### config.mk
export PLATFORM = asap7
export DESIGN_NAME = mem_access_stage
export DESIGN_NICKNAME = d
export VERILOG_FILES = /design/src/rtl/mem_access_stage.sv
export SDC_FILE = /design/constraint.sdc
export NUM_CORES = 1
export LEC_CHECK = 0
export BUFFER_PORTS_ARGS = -buffer_cell BUFx4_ASAP7_75t_R
export CAP_MARGIN = 20
export CORE_ASPECT_RATIO = 0.9
export CORE_UTILIZATION = 55
export CORNER = TC
export DETAILED_ROUTE_END_ITERATION = 8
export PLACE_DENSITY = 0.82
export SLEW_MARGIN = 10
export SYNTH_ARGS = -nofsm -noshare
export SYNTH_HDL_FRONTEND = slang
export SYNTH_SLANG_ARGS = --single-unit
### constraint.sdc
# times in ps, capacitances in fF
create_clock -name clk -period 490 [get_ports clk]
set_clock_uncertainty 20 [all_clocks]
set_input_delay 24.5 -clock clk [delete_from_list [all_inputs] [get_ports clk]]
set_output_delay 24.5 -clock clk [all_outputs]
set_load 0.5 [all_outputs]
### src/rtl/mem_access_stage.sv
// MEM pipeline stage: runs loads/stores as byte-serial transfers over a byte-wide RAM port
// and stalls the pipeline until the access completes; non-memory ops pass straight through.
module mem_access_stage (
   input  logic        clk,
   input  logic        rst,
   input  logic        valid_i,
   input  logic [3:0]  mem_op,
   input  logic [31:0] mem_addr,
   input  logic [31:0] mem_wdata,
   input  logic        modify_flag_i,
   input  logic [4:0]  modify_address_i,
   input  logic [31:0] modify_data_i,
   output logic        ram_req,
   output logic        ram_wr,
   output logic [31:0] ram_addr,
   output logic [7:0]  ram_wdata,
   input  logic [7:0]  ram_rdata,
   input  logic        ram_ready,
   output logic        stall_req,
   output logic        modify_flag,
   output logic [4:0]  modify_address,
   output logic [31:0] modify_data
);

   typedef enum logic [1:0] {IDLE = 2'd0, XFER = 2'd1, DONE = 2'd2} state_t;

   localparam logic [3:0] OP_LB  = 4'd1;
   localparam logic [3:0] OP_LH  = 4'd2;
   localparam logic [3:0] OP_LW  = 4'd3;
   localparam logic [3:0] OP_LBU = 4'd4;
   localparam logic [3:0] OP_LHU = 4'd5;
   localparam logic [3:0] OP_SB  = 4'd6;
   localparam logic [3:0] OP_SH  = 4'd7;
   localparam logic [3:0] OP_SW  = 4'd8;

   state_t      state_q, state_d;
   logic [1:0]  cnt_q, cnt_d;
   logic [3:0]  op_q, op_d;
   logic [31:0] base_q, base_d;
   logic [31:0] wdata_q, wdata_d;
   logic [4:0]  rd_q, rd_d;
   logic        flag_q, flag_d;
   logic [31:0] buf_q, buf_d;
   logic [31:0] wshift_s;

   function automatic logic is_mem(input logic [3:0] op);
      return (op >= OP_LB) && (op <= OP_SW);
   endfunction

   function automatic logic is_store(input logic [3:0] op);
      return (op >= OP_SB) && (op <= OP_SW);
   endfunction

   // Index of the final byte of the access (N-1).
   function automatic logic [1:0] last_idx(input logic [3:0] op);
      case (op)
         OP_LH, OP_LHU, OP_SH: return 2'd1;
         OP_LW, OP_SW:         return 2'd3;
         default:              return 2'd0;
      endcase
   endfunction

   function automatic logic [31:0] extend(input logic [3:0] op, input logic [31:0] b);
      case (op)
         OP_LB:   return {{24{b[7]}}, b[7:0]};
         OP_LH:   return {{16{b[15]}}, b[15:0]};
         OP_LW:   return b;
         OP_LBU:  return {24'd0, b[7:0]};
         OP_LHU:  return {16'd0, b[15:0]};
         default: return 32'd0;
      endcase
   endfunction

   assign wshift_s = wdata_q >> {cnt_q, 3'b000};

   // State and latch registers.
   always_ff @(posedge clk or posedge rst) begin
      if (rst) begin
         state_q <= IDLE;
         cnt_q   <= 2'd0;
         op_q    <= 4'd0;
         base_q  <= 32'd0;
         wdata_q <= 32'd0;
         rd_q    <= 5'd0;
         flag_q  <= 1'b0;
         buf_q   <= 32'd0;
      end else begin
         state_q <= state_d;
         cnt_q   <= cnt_d;
         op_q    <= op_d;
         base_q  <= base_d;
         wdata_q <= wdata_d;
         rd_q    <= rd_d;
         flag_q  <= flag_d;
         buf_q   <= buf_d;
      end
   end

   // Next-state and output logic.
   always_comb begin
      state_d        = state_q;
      cnt_d          = cnt_q;
      op_d           = op_q;
      base_d         = base_q;
      wdata_d        = wdata_q;
      rd_d           = rd_q;
      flag_d         = flag_q;
      buf_d          = buf_q;
      ram_req        = 1'b0;
      ram_wr         = 1'b0;
      ram_addr       = 32'd0;
      ram_wdata      = 8'd0;
      stall_req      = 1'b0;
      modify_flag    = 1'b0;
      modify_address = 5'd0;
      modify_data    = 32'd0;

      case (state_q)
         IDLE: begin
            if (valid_i && is_mem(mem_op)) begin
               stall_req = 1'b1;
               op_d      = mem_op;
               base_d    = mem_addr;
               wdata_d   = mem_wdata;
               rd_d      = modify_address_i;
               flag_d    = modify_flag_i;
               cnt_d     = 2'd0;
               buf_d     = 32'd0;
               state_d   = XFER;
            end else if (valid_i) begin
               modify_flag    = modify_flag_i;
               modify_address = modify_address_i;
               modify_data    = modify_data_i;
            end else begin
               stall_req = 1'b0;
            end
         end
         XFER: begin
            ram_req   = 1'b1;
            ram_wr    = is_store(op_q);
            ram_addr  = base_q + {30'd0, cnt_q};
            ram_wdata = wshift_s[7:0];
            stall_req = 1'b1;
            if (ram_ready) begin
               if (!is_store(op_q)) begin
                  case (cnt_q)
                     2'd0:    buf_d[7:0]   = ram_rdata;
                     2'd1:    buf_d[15:8]  = ram_rdata;
                     2'd2:    buf_d[23:16] = ram_rdata;
                     2'd3:    buf_d[31:24] = ram_rdata;
                     default: buf_d        = buf_q;
                  endcase
               end else begin
                  buf_d = buf_q;
               end
               if (cnt_q == last_idx(op_q)) begin
                  state_d = DONE;
               end else begin
                  cnt_d = cnt_q + 2'd1;
               end
            end else begin
               state_d = XFER;
            end
         end
         DONE: begin
            state_d = IDLE;
            if (!is_store(op_q)) begin
               modify_flag    = flag_q;
               modify_address = rd_q;
               modify_data    = extend(op_q, buf_q);
            end else begin
               modify_flag = 1'b0;
            end
         end
         default: state_d = IDLE;
      endcase

      // Outputs read zero for the whole reset pulse, even if valid_i is presented.
      if (rst) begin
         ram_req        = 1'b0;
         ram_wr         = 1'b0;
         ram_addr       = 32'd0;
         ram_wdata      = 8'd0;
         stall_req      = 1'b0;
         modify_flag    = 1'b0;
         modify_address = 5'd0;
         modify_data    = 32'd0;
      end else begin
         stall_req = stall_req;
      end
   end

endmodule

==> impl_metrics.env, run 1 <==
export IMPL_status="completed"
export IMPL_cts_root_buf="BUFx4"
export IMPL_cp_required_ps=446
export IMPL_finalHoldViolations=0
export IMPL_ys_seq_elements=110
export IMPL_core_area_um2=188
export IMPL_rows=48
export IMPL_worst_setup_path_end_kind="primary output"
export IMPL_critPathLaunch="base_q[1]$_DFFE_PP0P_"
export IMPL_setup_viol=0
export IMPL_io_pins=199
export IMPL_die_area_um2=251
export IMPL_async_reset_ff_share_pct=100
export IMPL_rsz0062_at_grt="false"
export IMPL_fin_setup_tns_ps=0
export IMPL_synthSimpleGateAreaFrac_pct=25.9
export IMPL_synth_top_area_share_pct=39.5
export IMPL_start_util_pct=56.1
export IMPL_r2r_cells=7
export IMPL_cp_endpoint="ram_addr[27]"
export IMPL_dr_pass1_iters=4
export IMPL_routed_wl_um=2720
export IMPL_p_per_area_nw_per_um2=11400
export IMPL_grt_ovfl_total=0
export IMPL_crit_fanout=9
export IMPL_reg2reg_from="state_q[0]$_DFFE_PP0P_"
export IMPL_yosysSeqAreaShare_pct=39.5
export IMPL_diodes=0
export IMPL_cap_violations=0
export IMPL_critPathLaunchType="register"
export IMPL_worstMarginPinSlew_ps=222
export IMPL_synth_flop_cell="DFFASRHQNx1"
export IMPL_top_layer="M5"
export IMPL_place_gp_congestion=0.588
export IMPL_cts_buffers=9
export IMPL_yosysWarnings=1
export IMPL_grt_pass1_wl_um=4350
export IMPL_drt_m2_wl_um=900
export IMPL_viasPerCell=6.90
export IMPL_clock_sinks=110
export IMPL_synth_area_per_cell_um2=0.134
export IMPL_drtIter0Drc=270
export IMPL_power_leakage_nw=125
export IMPL_synth_comb_area_leader="compound AO/OA/AOI/OAI gates"
export IMPL_dpl_hpwl_um=1770
export IMPL_grt_max_degree=84
export IMPL_drc=0
export IMPL_critical_path_class="reg -> out"
export IMPL_syn2layout_area_growth_pct=42.3
export IMPL_clock_fmax_mhz=2130
export IMPL_r2r_end="wdata_q[9]$_DFFE_PP0P_"
export IMPL_m3WireLength_um=1340
export IMPL_final_max_slew_violation_count=0
export IMPL_yosysTopAreaCell="DFFASRHQNx1"
export IMPL_vias=9647
export IMPL_wl_m4_um=351
export IMPL_die_w_um=16.6
export IMPL_period_share_pct=95.7
export IMPL_cts_tree="done"
export IMPL_synth_fa_ha_area_share_pct=0
export IMPL_syn_inst=787
export IMPL_rrSetupSlack_ps=71
export IMPL_port_buffers=198
export IMPL_worstHoldPathType="in -> reg"
export IMPL_ant_nets=0
export IMPL_wl_per_cell_um=1.94
export IMPL_fin_total_pwr_mw=1.71
export IMPL_grt_pass1_vias=8945
export IMPL_ir_drop_uv=4090
export IMPL_design_area_um2=150
export IMPL_min_period_ps=469
export IMPL_die_y_um=15.1
export IMPL_clk_pin_slew_ps=38
export IMPL_nets=1415
export IMPL_grt_util_all_layers_pct=13.1
export IMPL_synth_compound_area_share_pct=27.2
export IMPL_clk_insertion_delay_late_ps=72
export IMPL_clk_path_buf_depth=2
export IMPL_netlist_top_cells_area="DFFASRHQNx1 39%, OA21x2 11%, NAND2x1 8.9%, AOI21x1 5.0%, AO21x1 4.0%"
export IMPL_cts_htree_levels=3
export IMPL_drive_above_1_share_pct=53.8
export IMPL_synth_distinct_cells=35
export IMPL_syn_area_um2=106
export IMPL_synthXorXnorAreaFrac_pct=1.06
export IMPL_maxSlewHeadroom_pct=30.6
export IMPL_placed_area_um2=130
export IMPL_arrival_ps=425
==> layer usage <==
| metal | up-vias | GRT usage (%) |
|---|---|---|
| M3 | 785 | 26.6 |
| M7 | - | 0 |
| M6 | 0 | 0 |
| M5 | 0 | 3.91 |
| M1 | 3626 | - |
| M4 | 148 | 3.37 |
| M2 | 5088 | 30.2 |
==> Yosys cell counts, types with 5 or more instances <==
master and number:
BUFx2 50, OAI21x1 12, AND2x2 36, OR2x2 23, INVx1 39, AOI21x1 45, OR4x1 13, AO21x1 48
NOR2x1 22, XOR2x2 5, NAND2x1 108, AND3x1 47, AND4x1 10, BUFx3 7, OR3x1 24, OA211x2 32
OA21x2 115, DFFASRHQNx1 110, AO21x2 8
==> kinds of logic (layout without fill, tap and decap cells) <==
family,Yosys count,after routing
compound gates,268,268
xor+xnor,7,7
buf+inv,101,507
flops,110,110
other cells,1,110
simple gates,300,300
==> placed cells by master (no fill, tap or decap), drive strengths merged <==
| master | n |
|---|---|
| BUF | 459 |
| OA21 | 115 |
| NAND2 | 112 |
| DFFASRHQN | 110 |
| TIEHI | 110 |
| AO21 | 56 |
| AND3 | 48 |
| AOI21 | 45 |
| INV | 44 |
| AND2 | 36 |
| OA211 | 32 |
| OR3 | 24 |
| OR2 | 23 |
| NOR2 | 22 |
| OR4 | 13 |
| OAI21 | 12 |
| AND4 | 10 |
| XOR2 | 5 |
| AND5 | 4 |
| CKINVDC | 4 |
| OR5 | 3 |
| NOR3 | 3 |
| AOI211 | 3 |
| XNOR2 | 2 |
| OA31 | 2 |
| AO211 | 2 |
| NAND3 | 2 |
| AO33 | 1 |
==> state kept, by name, indices dropped and copies added, names as in the netlist <==
register	flops
base_q	32
buf_q	32
wdata_q	32
rd_q	5
op_q	4
cnt_q	2
state_q	2
flag_q	1
==> power breakdown <==
part	switching, mW	leakage (nW)	total (mW)	internal (mW)
clock network	0.107	2.25	0.153	0.0455
registers	0.132	20.3	0.589	0.457
logic	0.433	103	0.966	0.532
total	0.672	125	1.71	1.04
==> worst max-delay path: stages, from the launching register on <==
cell and delay, ps:
DFFASRHQNx1 82, AO211x2 47, AO21x1 47, OR3x1 62, NOR3x1 42, OA211x2 41, BUFx4 27
==> stage by stage <==
stage | worst slack, ps | hold slack, ps | std cells | utilization [%]
final | 20.9 | 4.24 | 1398 | 79.8
after global routing | 11.1 | 0.187 | 1398 | 79.8
after CTS | 18.6 | -30.1 | 1389 | 79.4
after detailed placement | 99.9 | 37.7 | 1140 | 69.1
after global placement | 105 | 37.4 | 1140 | 69.1
after floorplan | 111 | 15.2 | 896 | -
==> cell type report <==
type | instances | area [um2]
clock buffer | 9 | 0.919
timing repair buffer | 450 | 39.2
fill | 851 | 38.0
tie | 110 | 4.81
sequential | 110 | 41.7
multi-input combinational | 575 | 57.2
tap | 96 | 2.80
clock inverter | 7 | 1.65
inverter | 41 | 1.87
==> worst min path at each step <==
| stage | start | end | slack, ps | cells past startpoint |
|---|---|---|---|---|
| after floorplan | mem_addr[10] | base_q[10]$_DFFE_PP0P_ | 15 | 1 |
| after global placement | buf_q[20]$_DFFE_PP0P_ | buf_q[20]$_DFFE_PP0P_ | 37 | 1 |
| after detailed placement | buf_q[27]$_DFFE_PP0P_ | buf_q[27]$_DFFE_PP0P_ | 38 | 1 |
| after CTS | ram_rdata[4] | buf_q[12]$_DFFE_PP0P_ | -30 | 3 |
| after global routing | mem_wdata[11] | wdata_q[11]$_DFFE_PP0P_ | 0.2 | 5 |
| final | mem_wdata[11] | wdata_q[11]$_DFFE_PP0P_ | 4 | 5 |
==> what timing repair did <==
item                                    4_1_cts  5_1_grt
endpoints found under the hold margin       110       17
setup buffers                                 0        0
endpoints found under the setup margin        0        7
resized for setup                             0        1
hold buffers                                233        9
Power figures use the tool's default switching activity.
==> run 2, diff against run 1 <==
--- a/config.mk
+++ b/config.mk
@@ -8,10 +8,11 @@
 export BUFFER_PORTS_ARGS = -buffer_cell BUFx4_ASAP7_75t_R
 export CAP_MARGIN = 20
 export CORE_ASPECT_RATIO = 0.9
-export CORE_UTILIZATION = 55
+export CORE_UTILIZATION = 50
 export CORNER = TC
 export DETAILED_ROUTE_END_ITERATION = 8
-export PLACE_DENSITY = 0.82
+export PLACE_DENSITY = 0.79
+export RECOVER_POWER = 25
 export SLEW_MARGIN = 10
 export SYNTH_ARGS = -nofsm -noshare
 export SYNTH_HDL_FRONTEND = slang
==> constraint.sdc (replaced) <==
# times in ps, capacitances in fF
create_clock -name clk -period 410 [get_ports clk]
set_clock_uncertainty 20 [all_clocks]
set_input_delay 20.5 -clock clk [delete_from_list [all_inputs] [get_ports clk]]
set_output_delay 20.5 -clock clk [all_outputs]
set_load 0.5 [all_outputs]
==> run 2 against run 1 <==
  * Sequential share of layout area decreased by 0.73 points
  * Flip-flop and latch count did not move
  * Combinational power increased by 34%
  * Clock power up 21%
  * Largest cell class unchanged
  * The flow now finishes with violations (setup timing)
  * Critical path type unchanged
  * Core utilization shrank 5.0 points
==> impl_metrics.env, run 2 (synthesized netlist as in run 1, its figures left out) <==
export IMPL_diodes=0
export IMPL_vias=9818
export IMPL_critical_path_class="reg -> out"
export IMPL_clk_pin_slew_ps=33
export IMPL_fillCellCount=1005
export IMPL_clock_fmax_mhz=2400
export IMPL_m3WireLength_um=1360
export IMPL_stdcell_count=1449
export IMPL_drtIter0Drc=221
export IMPL_grt_util_all_layers_pct=12.1
export IMPL_wl_m4_um=305
export IMPL_hold_depth=5
export IMPL_place_gp_congestion=0.602
export IMPL_arrival_ps=376
export IMPL_dpl_hpwl_um=1790
export IMPL_clk_insertion_delay_late_ps=69
export IMPL_rrSetupSlack_ps=44
export IMPL_clock_sinks=110
export IMPL_violations="setup timing"
export IMPL_period_share_pct=102
export IMPL_fin_total_pwr_mw=2.14
export IMPL_grt_ovfl_total=0
export IMPL_cp_required_ps=370
export IMPL_setup_viol=1
export IMPL_crit_fanout=7
export IMPL_dp_cells=1154
export IMPL_grt_max_degree=98
export IMPL_cts_root_buf="BUFx4"
export IMPL_power_leakage_nw=132
export IMPL_status="finished, violations left"
export IMPL_critPathLaunchType="register"
export IMPL_die_area_um2=273
export IMPL_syn2layout_area_growth_pct=46.1
export IMPL_r2r_cells=7
export IMPL_viasPerCell=6.78
export IMPL_p_per_area_nw_per_um2=13900
export IMPL_finalHoldViolations=0
export IMPL_worst_setup_path_end_kind="primary output"
export IMPL_rsz0062_at_grt="true"
export IMPL_core_area_um2=206
export IMPL_dr_pass1_iters=4
export IMPL_maxSlewHeadroom_pct=44.8
export IMPL_postLayoutSetupSlackWorst_ps=-6.89
export IMPL_reg_top3="base_q: 32 flops, buf_q: 32 flops, wdata_q: 32 flops"
export IMPL_cts_htree_levels=3
export IMPL_min_period_ps=417
export IMPL_clk_path_buf_depth=2
export IMPL_drive_above_1_share_pct=55.8
export IMPL_cts_buffers=9
export IMPL_io_pins=199
export IMPL_cap_violations=0
export IMPL_worstMarginPinSlew_ps=177
export IMPL_hold_end="state_q[1]$_DFFE_PP0P_"
export IMPL_ant_nets=0
export IMPL_ir_drop_uv=5340
export IMPL_layout_commonest_cell="BUFx2"
export IMPL_die_y_um=15.8
export IMPL_port_buffers=198
export IMPL_cts_tree="done"
export IMPL_grt_pass1_vias=9135
export IMPL_die_w_um=17.3
export IMPL_whs_ps=3.04
export IMPL_wl_per_cell_um=1.89
export IMPL_final_max_slew_violation_count=0
export IMPL_worstHoldPathType="in -> reg"
export IMPL_r2r_end="base_q[17]$_DFFE_PP0P_"
export IMPL_start_util_pct=51.2
export IMPL_reg2reg_from="state_q[0]$_DFFE_PP0P_"
export IMPL_routed_wl_um=2740
export IMPL_placed_area_um2=131
export IMPL_worstHoldStart="ram_ready"
export IMPL_rows=50
export IMPL_grt_pass1_wl_um=4370
export IMPL_design_area_um2=154
export IMPL_drc=0
export IMPL_nets=1462
export IMPL_final_cell_mix="241 x BUFx2, 206 x BUFx4, 115 x OA21x2"
export IMPL_drt_m2_wl_um=947
## run 2: cell types whose count changed in the layout (fill, tap and decap cells not counted), moves of 2 or more
| cell | previous run | this run |
|---|---|---|
| OR3x2 | 0 | 3 |
| BUFx10 | 0 | 2 |
| AO21x1 | 48 | 46 |
| AO21x2 | 8 | 10 |
| OR3x1 | 24 | 22 |
| BUFx3 | 6 | 53 |
## run 2: critical path, stage by stage (launching register included)
cell,delay [ps]
DFFASRHQNx1,69
OR4x1,49
OR3x1,44
OR2x6,37
OR4x1,39
OA211x2,39
BUFx4,27
## run 2: power breakdown
| part | switching [mW] | total, mW | internal [mW] | leakage [nW] |
|---|---|---|---|---|
| clock network | 0.111 | 0.185 | 0.0748 | 2.45 |
| logic | 0.585 | 1.29 | 0.709 | 109 |
| registers | 0.110 | 0.657 | 0.547 | 20.3 |
| total | 0.806 | 2.14 | 1.33 | 132 |
## run 2: metrics by stage
| stage | setup WS, ps | TNS (ps) | util (%) |
|---|---|---|---|
| floorplan | 39.5 | 0 | - |
| global placement | 45.4 | 0 | 63.5 |
| detailed placement | 39.6 | 0 | 63.5 |
| CTS | -15.8 | -18.0 | 74.2 |
| global route | -16.9 | -17.0 | 74.8 |
| finish | -6.89 | -6.89 | 74.8 |
## run 2: final cells by class
class	instances	area [um2]	area share, %
Clock buffer	12	1.50	0.973
Clock inverter	4	0.627	0.406
Inverter	41	1.87	1.21
Multi-Input combinational cell	576	57.5	37.3
Sequential cell	110	41.7	27.0
Tap cell	100	2.92	1.89
Tie cell	110	4.81	3.12
Timing Repair Buffer	496	43.3	28.1
## run 2: worst max-delay path by stage
stage,cells after the start,to,slack (ps),startpoint
after global routing,6,ram_addr[27],-17,base_q[9]$_DFFE_PP0P_
after global placement,6,ram_addr[27],45,base_q[0]$_DFFE_PP0P_
after CTS,6,ram_addr[27],-16,base_q[8]$_DFFE_PP0P_
final,6,ram_addr[27],-7,base_q[9]$_DFFE_PP0P_
after floorplan,4,modify_address[0],39,rst
after detailed placement,6,ram_addr[27],40,base_q[0]$_DFFE_PP0P_
## run 2: repair_timing
action                                  CTS  global route
pin swaps                                 2             7
gates cloned                              1             0
endpoints found under the setup margin   41            48
hold endpoints to repair                117             4
setup buffers                            24            13
hold buffers                            240             1
resized for setup                         5             5
## run 2: routing by layer
layer  vias to the layer above  share of wire, %  GRT usage (%)
M7                           -                 0              0
M6                           0                 0              0
M5                           0               4.5           3.25
M4                         141                11           2.96
M3                         758                50           25.1
M2                        5197                35           27.9
M1                        3722                 -              -
==> run 3, diff against run 2 <==
--- a/config.mk
+++ b/config.mk
@@ -8,10 +8,10 @@
 export BUFFER_PORTS_ARGS = -buffer_cell BUFx4_ASAP7_75t_R
 export CAP_MARGIN = 20
 export CORE_ASPECT_RATIO = 0.9
-export CORE_UTILIZATION = 50
+export CORE_UTILIZATION = 40
 export CORNER = TC
 export DETAILED_ROUTE_END_ITERATION = 8
-export PLACE_DENSITY = 0.79
+export PLACE_DENSITY = 0.66
 export RECOVER_POWER = 25
 export SLEW_MARGIN = 10
 export SYNTH_ARGS = -nofsm -noshare
==> run 3 against run 2 <==
  * The flow now finishes without violations
  * Wire length increased by 0.99%
  * Sequential power about the same
  * Fmax increased by 2.0%
  * Critical path depth unchanged
  * Via count decreased by 2.3%
  * Die area increased by 22%
  * Critical endpoint unchanged
==> impl_metrics.env, run 3 (synthesized netlist as in run 1, its figures left out) <==
export IMPL_status="completed"
export IMPL_ir_drop_uv=3810
export IMPL_critPathLaunchType="register"
export IMPL_cts_root_buf="BUFx4"
export IMPL_diodes=0
export IMPL_arrival_ps=368
export IMPL_nets=1479
export IMPL_rsz0062_at_grt="true"
export IMPL_start_util_pct=40.9
export IMPL_crit_top_cell="OR4x1"
export IMPL_multi_input_area_um2=57.8
export IMPL_vias=9589
export IMPL_cap_violations=0
export IMPL_drive_above_1_share_pct=56.6
export IMPL_place_gp_congestion=0.550
export IMPL_dpl_hpwl_um=1860
export IMPL_port_buffers=198
export IMPL_rows=56
export IMPL_die_area_um2=333
export IMPL_final_cell_mix="265 x BUFx2, 201 x BUFx4, 115 x OA21x2"
export IMPL_cts_tree="done"
export IMPL_syn2layout_area_growth_pct=48.0
export IMPL_grt_pass1_vias=8982
export IMPL_placed_area_um2=131
export IMPL_maxSlewHeadroom_pct=5.95
export IMPL_final_max_slew_violation_count=0
export IMPL_crit_fanout=6
export IMPL_min_period_ps=409
export IMPL_cp_cell_sequence="OR4x1, OR3x2, OR2x6, OR4x1, OA211x2, BUFx6f"
export IMPL_cts_buffers=9
export IMPL_worst_setup_path_end_kind="primary output"
export IMPL_finalHoldViolations=0
export IMPL_rrSetupSlack_ps=18
export IMPL_p_per_area_nw_per_um2=13500
export IMPL_core_area_um2=258
export IMPL_routed_wl_um=2770
export IMPL_grt_ovfl_total=0
export IMPL_ant_nets=0
export IMPL_utilization_pct=60.6
export IMPL_grt_util_all_layers_pct=10.1
export IMPL_clk_insertion_delay_late_ps=69
export IMPL_viasPerCell=6.49
export IMPL_critPathTopFamily="simple AND/OR/NAND/NOR gates"
export IMPL_critical_path_class="reg -> out"
export IMPL_cp_slowest_cell="DFFASRHQNx1"
export IMPL_die_y_um=17.4
export IMPL_drc=0
export IMPL_setup_viol=0
export IMPL_whs_ps=3.01
export IMPL_grt_max_degree=112
export IMPL_dr_pass1_iters=4
export IMPL_fillCellCount=1404
export IMPL_period_share_pct=99.7
export IMPL_layout_commonest_cell="BUFx2"
export IMPL_design_area_um2=156
export IMPL_grt_pass1_wl_um=4380
export IMPL_reg_top3="base_q: 32 flops, buf_q: 32 flops, wdata_q: 32 flops"
export IMPL_crit_path_max_incr_delay_ps=70
export IMPL_drtIter0Drc=222
export IMPL_regArea_um2=41.7
export IMPL_cts_htree_levels=3
export IMPL_die_w_um=19.1
export IMPL_wl_per_cell_um=1.87
export IMPL_cp_required_ps=370
export IMPL_cp_num_buf_inv=1
export IMPL_io_pins=199
export IMPL_clock_fmax_mhz=2450
export IMPL_clk_pin_slew_ps=38
export IMPL_clk_path_buf_depth=2
export IMPL_worstMarginPinSlew_ps=301
export IMPL_clock_sinks=110
export IMPL_worstHoldPathType="in -> reg"
export IMPL_power_leakage_nw=133
## run 3: tightest hold or removal path, cell delays in order
cell    delay (ps)
BUFx2           15
BUFx4           24
BUFx2           18
OA21x2          22
BUFx2           17
## run 3: timing repair
| action | in CTS | in global routing |
|---|---|---|
| endpoints found under the setup margin | 40 | 31 |
| gates cloned | 1 | 0 |
| gates resized for setup | 5 | 17 |
| hold buffers | 242 | 20 |
| setup buffers | 28 | 4 |
| pin swaps | 5 | 15 |
| hold endpoints to repair | 140 | 20 |
## run 3: final timing paths
kind / from / endpoint / cells after the start
worst min register to register: buf_q[21]$_DFFE_PP0P_ / buf_q[21]$_DFFE_PP0P_ / 1
worst max register to register: state_q[0]$_DFFE_PP0P_ / wdata_q[9]$_DFFE_PP0P_ / 7
min in group asynchronous: rst / buf_q[29]$_DFFE_PP0P_ / 4
max in group asynchronous: rst / wdata_q[18]$_DFFE_PP0P_ / 5
worst max-delay path: base_q[12]$_DFFE_PP0P_ / ram_addr[27] / 6
worst min-delay path: mem_addr[12] / base_q[12]$_DFFE_PP0P_ / 5
## run 3: layout make-up
| type | count | share of cell area [%] |
|---|---|---|
| tap | 112 | 2.09 |
| tie | 110 | 3.08 |
| timing repair buffer | 513 | 28.5 |
| inverter | 41 | 1.21 |
| clock buffer | 9 | 0.588 |
| multi-input combinational | 576 | 37.0 |
| clock inverter | 7 | 0.877 |
| sequential | 110 | 26.7 |
## run 3: power breakdown
group | internal (mW) | switching (mW)
clock network | 0.0523 | 0.122
logic | 0.703 | 0.577
registers | 0.547 | 0.111
## run 3: per-stage QoR
stage	setup slack [ps]	cells	power, mW	setup TNS [ps]
detailed placement	40.7	1167	1.73	0
global placement	41.8	1167	1.72	0
floorplan	39.5	896	1.53	0
global route	-9.25	1478	2.19	-22.7
CTS	-11.8	1454	2.10	-11.8
finish	1.16	1478	2.11	0
## run 3: metal layers
layer | GRT usage, % | routed length [um] | part of all wire (%) | vias to the layer above
M7 | 0 | 0 | 0 | -
M3 | 20.4 | 1360 | 49 | 537
M4 | 2.40 | 241 | 8.7 | 130
M1 | - | - | - | 3755
M5 | 2.91 | 111 | 4.0 | 0
M2 | 23.6 | 1060 | 38 | 5167
M6 | 0 | 0 | 0 | 0
